### src/rtl/mem_dcache_ctrl.sv
// MEM-stage direct-mapped write-through data cache with a registered backing-memory handshake.
// Load hit 0 cycles; miss/store = issue + memory wait + 1 RESP cycle. Optional stats via DCACHE_STATS_EN.
module mem_dcache_ctrl #(
  parameter int INDEX_BITS = 4,
  localparam int TAG_BITS = 32 - INDEX_BITS - 2
) (
  input  logic        clk,
  input  logic        rst_n,
  input  logic        MemRead,
  input  logic        MemWrite,
  input  logic [31:0] addr,
  input  logic [31:0] writeData,
  output logic [31:0] readData,
  output logic        hit,
  output logic        mem_req,
  output logic        mem_we,
  output logic [31:0] mem_addr,
  output logic [31:0] mem_wdata,
  input  logic [31:0] mem_rdata,
  input  logic        mem_ack,
  output logic [31:0] hit_count,
  output logic [31:0] miss_count
);

  localparam int LINES = 2 ** INDEX_BITS;

  typedef enum logic [1:0] {IDLE, FILL, WRITE, RESP} stateE;

  stateE curState, nextState;

  logic [LINES-1:0]    lineValid;
  logic [TAG_BITS-1:0] lineTag  [LINES];
  logic [31:0]         lineData [LINES];
  logic [31:0]         respData;

  logic [INDEX_BITS-1:0] idx, reqIdx;
  logic [TAG_BITS-1:0]   tagIn, reqTag;
  logic [31:0]           wordAddr;
  logic                  lookupHit;
  logic                  unusedAddrBits;

  assign idx            = addr[INDEX_BITS+1:2];
  assign tagIn          = addr[31:INDEX_BITS+2];
  assign wordAddr       = {addr[31:2], 2'b00};
  assign unusedAddrBits = ^addr[1:0];
  // The in-flight line is addressed from the registered request, not the live bus.
  assign reqIdx         = mem_addr[INDEX_BITS+1:2];
  assign reqTag         = mem_addr[31:INDEX_BITS+2];
  assign lookupHit      = lineValid[idx] && (lineTag[idx] == tagIn);

  always_comb begin
    nextState = curState;
    hit       = 1'b0;
    readData  = 32'h0;
    case (curState)
      IDLE: begin
        if (MemWrite) begin
          nextState = WRITE;
        end else if (MemRead) begin
          if (lookupHit) begin
            hit      = 1'b1;
            readData = lineData[idx];
          end else begin
            nextState = FILL;
          end
        end else begin
          hit = 1'b1;
        end
      end
      FILL:    if (mem_ack) nextState = RESP;
      WRITE:   if (mem_ack) nextState = RESP;
      RESP: begin
        hit       = 1'b1;
        readData  = respData;
        nextState = IDLE;
      end
      default: nextState = IDLE;
    endcase
  end

  always_ff @(posedge clk or negedge rst_n) begin
    if (!rst_n) begin
      curState  <= IDLE;
      lineValid <= '0;
      mem_req   <= 1'b0;
      mem_we    <= 1'b0;
      mem_addr  <= 32'h0;
      mem_wdata <= 32'h0;
      respData  <= 32'h0;
    end else begin
      curState <= nextState;
      case (curState)
        IDLE: begin
          if (MemWrite) begin
            mem_req   <= 1'b1;
            mem_we    <= 1'b1;
            mem_addr  <= wordAddr;
            mem_wdata <= writeData;
          end else if (MemRead && !lookupHit) begin
            mem_req  <= 1'b1;
            mem_we   <= 1'b0;
            mem_addr <= wordAddr;
          end
        end
        FILL: begin
          if (mem_ack) begin
            mem_req           <= 1'b0;
            lineValid[reqIdx] <= 1'b1;
            respData          <= mem_rdata;
          end
        end
        WRITE: begin
          if (mem_ack) begin
            mem_req  <= 1'b0;
            mem_we   <= 1'b0;
            respData <= 32'h0;
          end
        end
        default: ;
      endcase
    end
  end

  // Tag/data arrays need no reset: valid bits alone qualify them.
  always_ff @(posedge clk) begin
    if (curState == FILL && mem_ack) begin
      lineTag[reqIdx]  <= reqTag;
      lineData[reqIdx] <= mem_rdata;
    end else if (curState == WRITE && mem_ack && lineValid[reqIdx] && lineTag[reqIdx] == reqTag) begin
      lineData[reqIdx] <= mem_wdata;
    end
  end

`ifdef DCACHE_STATS_EN
  logic [31:0] hitCnt, missCnt;

  always_ff @(posedge clk or negedge rst_n) begin
    if (!rst_n) begin
      hitCnt  <= 32'h0;
      missCnt <= 32'h0;
    end else if (curState == IDLE && !MemWrite && MemRead) begin
      if (lookupHit) hitCnt  <= hitCnt + 32'd1;
      else           missCnt <= missCnt + 32'd1;
    end
  end

  assign hit_count  = hitCnt;
  assign miss_count = missCnt;
`else
  assign hit_count  = 32'h0;
  assign miss_count = 32'h0;
`endif

endmodule
### config.mk
export PLATFORM = ihp-sg13g2
export DESIGN_NAME = mem_dcache_ctrl
export DESIGN_NICKNAME = d
export VERILOG_FILES = /design/src/rtl/mem_dcache_ctrl.sv
export SDC_FILE = /design/constraint.sdc
export NUM_CORES = 1
export LEC_CHECK = 0
export BUFFER_PORTS_ARGS = -buffer_cell sg13g2_buf_2
export CAP_MARGIN = 30
export CORE_MARGIN = 24
export CORE_UTILIZATION = 50
export DETAILED_ROUTE_END_ITERATION = 7
export PLACE_DENSITY_LB_ADDON = 0.05
export SLEW_MARGIN = 20
export SYNTH_ARGS = -nofsm -noshare
export SYNTH_HDL_FRONTEND = slang
export SYNTH_SLANG_ARGS = --single-unit
### constraint.sdc
create_clock -name clk -period 2.6 [get_ports clk]
set_input_delay 0.52 -clock clk [delete_from_list [all_inputs] [get_ports clk]]
set_output_delay 0.52 -clock clk [all_outputs]
set_load 0.01 [all_outputs]
==> results_dict.tcl, run 1 <==
set metrics [dict create \
    antenna_found_initial 3 \
    postRouteAntennaNets 0 \
    r2r_start "lineTag[15][10]" \
    grt_pass1_vias 54700 \
    worstHoldEndpoint "mem_wdata[23]" \
    hold_viol 0 \
    end_kind "output port" \
    nWellTaps 0 \
    required_ns 2.08 \
    nets 8417 \
    outcome "finished with violations" \
    min_period_ns 3.34 \
    cp_max_fo 8 \
    cts_buffer_depth 4 \
    clkTransAtPathRegs_ns 0.02 \
    dieWidth_um 540 \
    track_usage 0.143 \
    synth_top_area_frac 0.422 \
    die_y_um 540 \
    syn_avg_cell_area_um2 19.3 \
    routed_wl_um 336000 \
    finalPower_uw 63600 \
    synth_cells 6284 \
    grt-ovfl-total 0 \
    synthTopCellsByArea "dfrbpq_1 42%, mux4_1 12%, nor3_2 9.8%" \
    viasPerCell 6.53 \
    clock_latency_ns 0.43 \
    num_vias 54300 \
    grt_max_degree 17 \
    finalClockSkew_ns 0.0200 \
    ios 264 \
    synth_ff_type "dfrbpq_1" \
    cap_violations 0 \
    setup_tns_ns -25.51 \
    worstSetupPathType "in -> out" \
    final_common_cell "dfrbpq_1" \
    initial_utilization 0.505 \
    fmax_mhz 300 \
    root_buffer "buf_16" \
    cp-start-kind "input pin" \
    numCtsBuffers 180 \
    post-route-drc-count 0 \
    antenna_cells 0 \
    yosys_warnings 1 \
    fanout_violations 1 \
    rsz0062_at_grt "yes" \
    drive_above_1_share 0.238 \
    area_delta_synth_final_pct 24.7 \
    row_count 129 \
    wl_per_cell_um 40.4 \
    power_density_nw_per_um2 421 \
    cts.sinks 1042 \
    min_path_cells 2 \
    rr_endpoint "mem_req" \
    worst_slew_margin_rel 0.718 \
    core_um2 240000 \
    synth_seq_cells 1042 \
    setup-violations-final 137 \
    worstHoldPathType "in -> reg" \
    reg2reg_depth 31 \
    die_area_um2 292000 \
    power_leakage_uw 6.70 \
    synth_area_um2 121000 \
    grt_first_pass_wirelength_um 475000 \
    yosysSeqAreaShare 0.422 \
    arrival_ns 2.82 \
    hold_path.startpoint "writeData[23]" \
    finalWorstSetupSlack_ns -0.736 \
    htree_levels 5 \
    finalCritPeriodShare 1.28 \
    io_buffers 195 \
    gp_congestion 0.521 \
    worstMarginPinSlew_ns 0.706 \
    failed_checks "max-fanout violations, negative setup slack" \
    irDropWorstVdd_v 0.0463 \
    cts_tree "built" \
    firstDrtPassIters 6 \
    synth.distinct_cells 32 \
    yosysTopAreaCell "dfrbpq_1" \
    drv_slew 0 \
    dp_hpwl_um 257000 \
    nFillCells 11600 \
    rrSetupSlack_ns -0.57 \
    final_cell_mix "1035 x dfrbpq_1, 1008 x nor3_2, 928 x tiehi, 908 x buf_1, 906 x nor2_1" \
    drt_iter0_markers 3491 \
]
-- cell families after synthesis --
family	after synthesis	synth area share
AOI/OAI and AO/OA	595	0.0457
xor gates and xnor gates	51	0.00612
buffers and inverters	902	0.0894
DFF	1042	0.422
muxes	1000	0.212
other	2	0.000120
and+or+nand+nor	2692	0.225
-- power breakdown --
group          internal (uW)  total (uW)  switching, uW
clock                  10300       15700           5400
combinational           8740       19300          10600
sequential             26300       28500           2200
-- how the worst max path moves through the flow --
| stage | start | endpoint | slack (ns) | cells after the start |
|---|---|---|---|---|
| after global placement | addr[2] | readData[8] | -0.85 | 17 |
| after floorplan | addr[4] | readData[10] | -0.09 | 15 |
| after detailed placement | addr[3] | readData[1] | -1.18 | 18 |
| final | addr[4] | readData[18] | -0.74 | 15 |
| after CTS | addr[4] | readData[1] | -0.75 | 16 |
| after global routing | addr[4] | readData[1] | -0.89 | 16 |
-- sequential cells by signal, indices dropped and copies added, names as in the netlist --
register	count
curState	2
lineData	512
lineTag	416
lineValid	16
mem_addr	30
mem_req	1
mem_wdata	32
mem_we	1
respData	32
-- per-stage QoR --
stage	worst slack [ns]	std cells	util	cell area [um2]	hold slack, ns
floorplan	-0.0864	7276	-	128000	0.270
global placement	-0.852	7973	0.555	133000	0.286
detailed placement	-1.18	7976	0.556	133000	0.288
CTS	-0.750	8260	0.621	149000	0.132
global route	-0.889	8318	0.629	151000	0.142
finish	-0.736	8318	0.629	151000	0.282
-- synthesized netlist by cell type, drive strengths merged (13+ instances only) --
library cell  count
mux4            378
a21oi            17
buf             815
nor3           1127
a22oi            48
nand2           539
nand4            16
nor2            907
xnor2            36
nand2b           38
xor2             15
inv              87
o21ai           520
nor2b            19
nand3            13
dfrbpq         1042
mux2            622
-- per-layer routing --
metal / wire [um] / track usage / vias up / share of wire
Metal3: 156000 / 0.243 / 1613 / 0.46
Metal1: - / - / 26300 / -
Metal2: 165000 / 0.330 / 26400 / 0.49
Metal4: 14800 / 0.00670 / 42 / 0.044
Metal5: 443 / 0 / - / 0.0013
-- worst max-delay path, cell delays in order --
cell	delay [ns]
buf_16	0.05
buf_16	0.08
buf_16	0.08
mux4_1	0.21
mux4_1	0.25
xnor2_1	0.18
nand4_1	0.18
nor4_2	0.14
buf_2	0.13
and4_1	0.18
nand4_1	0.19
buf_8	0.17
buf_8	0.10
o21ai_1	0.17
buf_2	0.15
-- final cells by class --
cell class	count	area, um2	area share
timing repair buffer	1673	22600	0.150
sequential	1042	51100	0.338
clock buffer	184	8350	0.0553
inverter	87	475	0.00315
tie	994	7210	0.0478
multi-input combinational	4338	61200	0.406
-- timing repair --
item                                    CTS  global route
endpoints found under the setup margin  547           546
setup buffers                           105            86
pin swaps                               554           178
hold buffers                              0             0
gates resized for setup                 595           180
(Power assumes the default switching activity.)
==> inputs of run 2 (changes only) <==
CORE_UTILIZATION = 30   (was 50)
==> run 2 against run 1 <==
Compared with the run above:
- the flow still finishes with violations (max-fanout violations, negative setup slack)
- clock power up 3%
- sequential cell count unchanged
- die area up 60%
- fmax down 5.0%
- critical path depth up 1
- critical endpoint is now readData[16]
- setup slack worse by 0.18 ns
==> results_dict.tcl, run 2 (synthesized netlist as in run 1, its figures left out) <==
set metrics [dict create \
    rsz0062_at_grt "yes" \
    rr_endpoint "curState[0]" \
    final_cell_mix "1061 x nor3_2, 1034 x dfrbpq_1, 928 x tiehi, 904 x nor2_1, 840 x buf_1" \
    clock_latency_ns 0.46 \
    rrSetupSlack_ns -0.48 \
    largest_register "lineData" \
    worstHoldPathType "in -> reg" \
    min_period_ns 3.51 \
    reg2reg_depth 29 \
    numCtsBuffers 180 \
    crit_start "addr[2]" \
    core_um2 401000 \
    nWellTaps 0 \
    irDropWorstVdd_v 0.0187 \
    nets 8461 \
    die_y_um 683 \
    cap_violations 0 \
    grt_first_pass_wirelength_um 539000 \
    largest_register_ffs 512 \
    cts_buffer_depth 4 \
    drive_above_1_share 0.257 \
    required_ns 2.08 \
    htree_levels 5 \
    dp_hpwl_um 303000 \
    ios 264 \
    finalClockSkew_ns 0.0258 \
    clkTransAtPathRegs_ns 0.03 \
    cp_slowest_stage_delay_ns 0.30 \
    crit_end "readData[16]" \
    antenna_found_initial 9 \
    finalCritPeriodShare 1.35 \
    cpMaxStageDelayCell "o21ai_1" \
    routed_wl_um 397000 \
    drv_slew 0 \
    cts_tree "built" \
    path_depth 16 \
    end_kind "output port" \
    fmax_mhz 285 \
    setup-violations-final 166 \
    cell_internal_pwr_uw 46000 \
    worst_slew_margin_rel 0.723 \
    crit_buf_inv 8 \
    io_buffers 195 \
    hold_viol 0 \
    gp_congestion 0.465 \
    viasPerCell 6.38 \
    firstDrtPassIters 5 \
    row_count 167 \
    setup_tns_ns -29.80 \
    whs_ns 0.262 \
    die_area_um2 467000 \
    failed_checks "max-fanout violations, negative setup slack" \
    dieWidth_um 683 \
    worstSetupPathType "in -> out" \
    fin_util 0.385 \
    grt-ovfl-total 0 \
    final_common_cell "nor3_2" \
    swShare 0.297 \
    initial_utilization 0.302 \
    area_delta_synth_final_pct 27.4 \
    grt_max_degree 17 \
    fanout_violations 1 \
    r2r_start "lineTag[11][7]" \
    cp-start-kind "input pin" \
    num_vias 53400 \
    power.share.clock 0.246 \
    outcome "finished with violations" \
    worstMarginPinSlew_ns 0.694 \
    root_buffer "buf_16" \
    finalPower_uw 65400 \
    cts.sinks 1042 \
    wl_per_cell_um 47.4 \
    arrival_ns 2.99 \
    grt_pass1_vias 55800 \
    drt_iter0_markers 2692 \
    postRouteAntennaNets 0 \
    p_sw_uw 19400 \
    biggestRegsByFlops "lineData x512, lineTag x416" \
    track_usage 0.107 \
    pwr-share-comb 0.316 \
    pwr-share-seq 0.438 \
    finalInstanceArea_um2 154000 \
    power_density_nw_per_um2 424 \
    cp_max_fo 5 \
    place_area_um2 135000 \
    cp_top_family "buffers and inverters" \
    finalWorstSetupSlack_ns -0.913 \
    power_leakage_uw 16.5 \
    post-route-drc-count 0 \
    worstPathCellList "buf_4 > buf_16 > buf_1 > buf_4 > buf_1 > mux4_1 > xnor2_1 > o21ai_1 > a21oi_1 > nor4_2 > and4_1 > nand4_1 > buf_8 > buf_16 > o21ai_1 > buf_2" \
]
==> run 2: cell types whose count changed in the layout (fill, tap and decap cells not counted), sizes merged <==
cell | previous run | this run
buf | 1857 | 1901
antennanp | 0 | 3
==> run 2: worst reg2reg max path, delay by kind of cell, from the launching register on <==
kind                      cells  stage delay [ns]
DFF                           1             0.19
xor gates and xnor gates      1             0.18
and+or+nand+nor               5             0.64
buffers and inverters        21             1.49
muxes                         2             0.44
==> run 2: area by class of cell <==
class,count,area (um2)
Inverter,87,475
Tie cell,994,7210
Sequential cell,1042,51100
Timing Repair Buffer,1717,25500
Multi-Input combinational cell,4338,61600
Fill cell,24700,247000
Antenna cell,3,16.3
Clock buffer,184,8350
==> run 2: stage by stage <==
stage | std cells | setup slack [ns]
floorplan | 7276 | -0.0864
global placement | 8017 | -1.22
detailed placement | 8019 | -1.26
CTS | 8305 | -0.968
global route | 8363 | -1.05
finish | 8365 | -0.913
==> run 2: worst min-delay path by stage <==
stage | startpoint | end | slack [ns] | depth (start not counted)
6_report | writeData[13] | mem_wdata[13] | 0.26 | 2
5_1_grt | writeData[1] | mem_wdata[1] | 0.11 | 2
4_1_cts | writeData[15] | mem_wdata[15] | 0.09 | 2
2_1_floorplan | lineTag[13][14] | lineTag[13][14] | 0.27 | 2
3_5_place_dp | lineValid[8] | lineValid[8] | 0.29 | 1
3_3_place_gp | respData[24] | respData[24] | 0.29 | 2
==> run 2: per-layer routing <==
| metal | track usage | routed length [um] | vias up |
|---|---|---|---|
| Metal5 | 0 | 132 | - |
| Metal1 | - | - | 26500 |
| Metal4 | 0.000832 | 7700 | 15 |
| Metal3 | 0.183 | 186000 | 888 |
| Metal2 | 0.247 | 203000 | 26000 |
==> run 2: repair_timing <==
item	CTS	global route
setup endpoints to repair	545	560
setup buffers	109	92
resized for setup	769	171
hold buffers	0	0
pin swaps	728	206
==> run 2: power groups by stage <==
| stage | combinational [uW] | sequential (uW) | clock (uW) |
|---|---|---|---|
| after CTS | 20700 | 28700 | 16200 |
| after floorplan | 12700 | 27600 | 0 |
| after detailed placement | 20100 | 28800 | 0 |
| after global placement | 20100 | 28900 | 0 |
| final | 20700 | 28600 | 16100 |
| after global routing | 22300 | 29000 | 16800 |
==> inputs of run 3 (changes only) <==
CELL_PAD_IN_SITES_DETAIL_PLACEMENT = 1   (was default)
CELL_PAD_IN_SITES_GLOBAL_PLACEMENT = 1   (was default)
CORE_UTILIZATION = 40   (was 30)
==> run 3 against run 2 <==
Compared with the run above:
- the run still ends with max-fanout violations, negative setup slack unresolved
- sequential power barely moved
- hold slack improved by 0.0089 ns
- final area fell by 1.2%
- combinational power fell by 3%
- wire length fell by 6.6%
- register-to-register slack improved by 0.31 ns
- die area fell by 23%
- utilization rose by 12 points
- via count barely moved
- power fell by 1.3%
- critical path type unchanged
- critical endpoint is now readData[31]
- highest routed layer unchanged
==> results_dict.tcl, run 3 (synthesized netlist as in run 1, its figures left out) <==
set metrics [dict create \
    wl_metal4_um 7850 \
    final_common_cell "nor3_2" \
    power_density_nw_per_um2 424 \
    postRouteAntennaNets 0 \
    io_buffers 195 \
    ios 264 \
    wl_per_cell_um 44.7 \
    clock_latency_ns 0.44 \
    finalCritPeriodShare 1.41 \
    die_y_um 598 \
    num_vias 53400 \
    core_um2 299000 \
    arrival_ns 3.15 \
    grt_first_pass_wirelength_um 520000 \
    grt_max_degree 17 \
    worstMarginPinSlew_ns 0.652 \
    biggestRegsByFlops "lineData x512, lineTag x416" \
    initial_utilization 0.404 \
    final_cell_mix "1092 x nor3_2, 1036 x dfrbpq_1, 928 x tiehi, 906 x nor2_1, 790 x buf_1" \
    failed_checks "max-fanout violations, negative setup slack" \
    metal3_wirelength_um 171000 \
    postCtsHoldBufs 0 \
    antenna_found_initial 7 \
    worstSetupPathType "in -> out" \
    cp_max_fo 8 \
    finalInstanceArea_um2 152000 \
    worst_slew_margin_rel 0.740 \
    setup-violations-final 540 \
    drive_above_1_share 0.258 \
    outcome "finished with violations" \
    cts_tree "built" \
    end_kind "output port" \
    min_period_ns 3.67 \
    largest_register "lineData" \
    highest_layer "Metal5" \
    grt-ovfl-total 0 \
    required_ns 2.08 \
    rsz0062_at_grt "yes" \
    root_buffer "buf_16" \
    irDropWorstVdd_v 0.0141 \
    finalWorstSetupSlack_ns -1.07 \
    nets 8376 \
    row_count 144 \
    finalClockSkew_ns 0.0175 \
    cts_buffer_depth 4 \
    area_delta_synth_final_pct 25.9 \
    fanout_violations 2 \
    largest_register_ffs 512 \
    viasPerCell 6.44 \
    place_area_um2 134000 \
    setup_tns_ns -73.71 \
    power_leakage_uw 9.66 \
    worstHoldPathType "in -> reg" \
    grt_pass1_vias 57100 \
    drv_slew 0 \
    post-route-drc-count 0 \
    wl_metal2_um 191000 \
    drt_iter0_markers 2871 \
    routed_wl_um 371000 \
    clkTransAtPathRegs_ns 0.03 \
    htree_levels 5 \
    nWellTaps 0 \
    numCtsBuffers 180 \
    cts.sinks 1042 \
    firstDrtPassIters 5 \
    gp_congestion 0.504 \
    hold_viol 0 \
    dp_hpwl_um 283000 \
    track_usage 0.130 \
    die_area_um2 358000 \
    cap_violations 0 \
    cp-start-kind "input pin" \
    dieWidth_um 598 \
    fmax_mhz 272 \
]
## run 3: cell types whose count changed in the layout (fill, tap and decap cells not counted), moves of 5 or more
| cell | before | now |
|---|---|---|
| buf_2 | 415 | 410 |
| buf_4 | 67 | 81 |
| buf_8 | 150 | 145 |
| antennanp | 3 | 10 |
| buf_16 | 429 | 390 |
| nor3_1 | 66 | 35 |
| buf_1 | 840 | 790 |
| nor3_2 | 1061 | 1092 |
## run 3: stage by stage
step	setup WS [ns]	utilization	total power (uW)	hold WS, ns	instances
2_1_floorplan	-0.0864	-	40300	0.270	7276
3_3_place_gp	-1.21	0.447	47800	0.289	7947
3_5_place_dp	-1.23	0.447	48100	0.291	7948
4_1_cts	-1.07	0.507	64400	0.136	8262
5_1_grt	-1.21	0.509	67000	0.130	8287
6_report	-1.07	0.509	64500	0.270	8287
## run 3: what timing repair did
| item | 4_1_cts | 5_1_grt |
|---|---|---|
| pin swaps | 740 | 165 |
| gates resized for setup | 776 | 102 |
| endpoints found under the setup margin | 545 | 546 |
| gates cloned | 0 | 0 |
| setup buffers | 131 | 56 |
## run 3: where the power goes
group	switching [uW]	internal (uW)	total, uW
clock	5500	10300	15800
sequential	2330	26300	28700
combinational	11000	9030	20000
## run 3: worst max-delay path, cell delays in order
cell and delay, ns:
buf_16 0.06, buf_16 0.07, buf_16 0.07, mux4_1 0.21, mux2_1 0.12, mux2_1 0.13
xnor2_1 0.35, nand2_1 0.15, nor4_2 0.22, and4_1 0.23, nand4_1 0.38, buf_8 0.21
buf_8 0.11, buf_8 0.09, o21ai_1 0.09, buf_2 0.11
## run 3: routing by layer
layer / track usage / vias to the layer above
Metal2: 0.305 / 26200
Metal4: 0.00241 / 16
Metal1: - / 26300
Metal5: 0 / -
Metal3: 0.219 / 872
## run 3: final timing paths
path / slack [ns] / from / to / cells after the start
min in group asynchronous: 0.75 / rst_n / lineValid[0] / 2
setup / recovery: -1.07 / addr[2] / readData[31] / 16
max in group asynchronous: 1.37 / rst_n / mem_wdata[10] / 3
hold / removal: 0.27 / writeData[22] / mem_wdata[22] / 2
setup reg to reg: -0.17 / mem_addr[2] / lineData[9][31] / 17
hold reg to reg: 0.30 / lineTag[6][25] / lineTag[6][25] / 2
## run 3: area by class of cell
class,count,area [um2]
clock buffers,184,8350
flip-flops and latches,1042,51100
tie cells,994,7210
repair buffers,1632,23400
inverters,87,474
multi-input cells,4338,61800
fillers,18600,147000
diodes,10,54.4
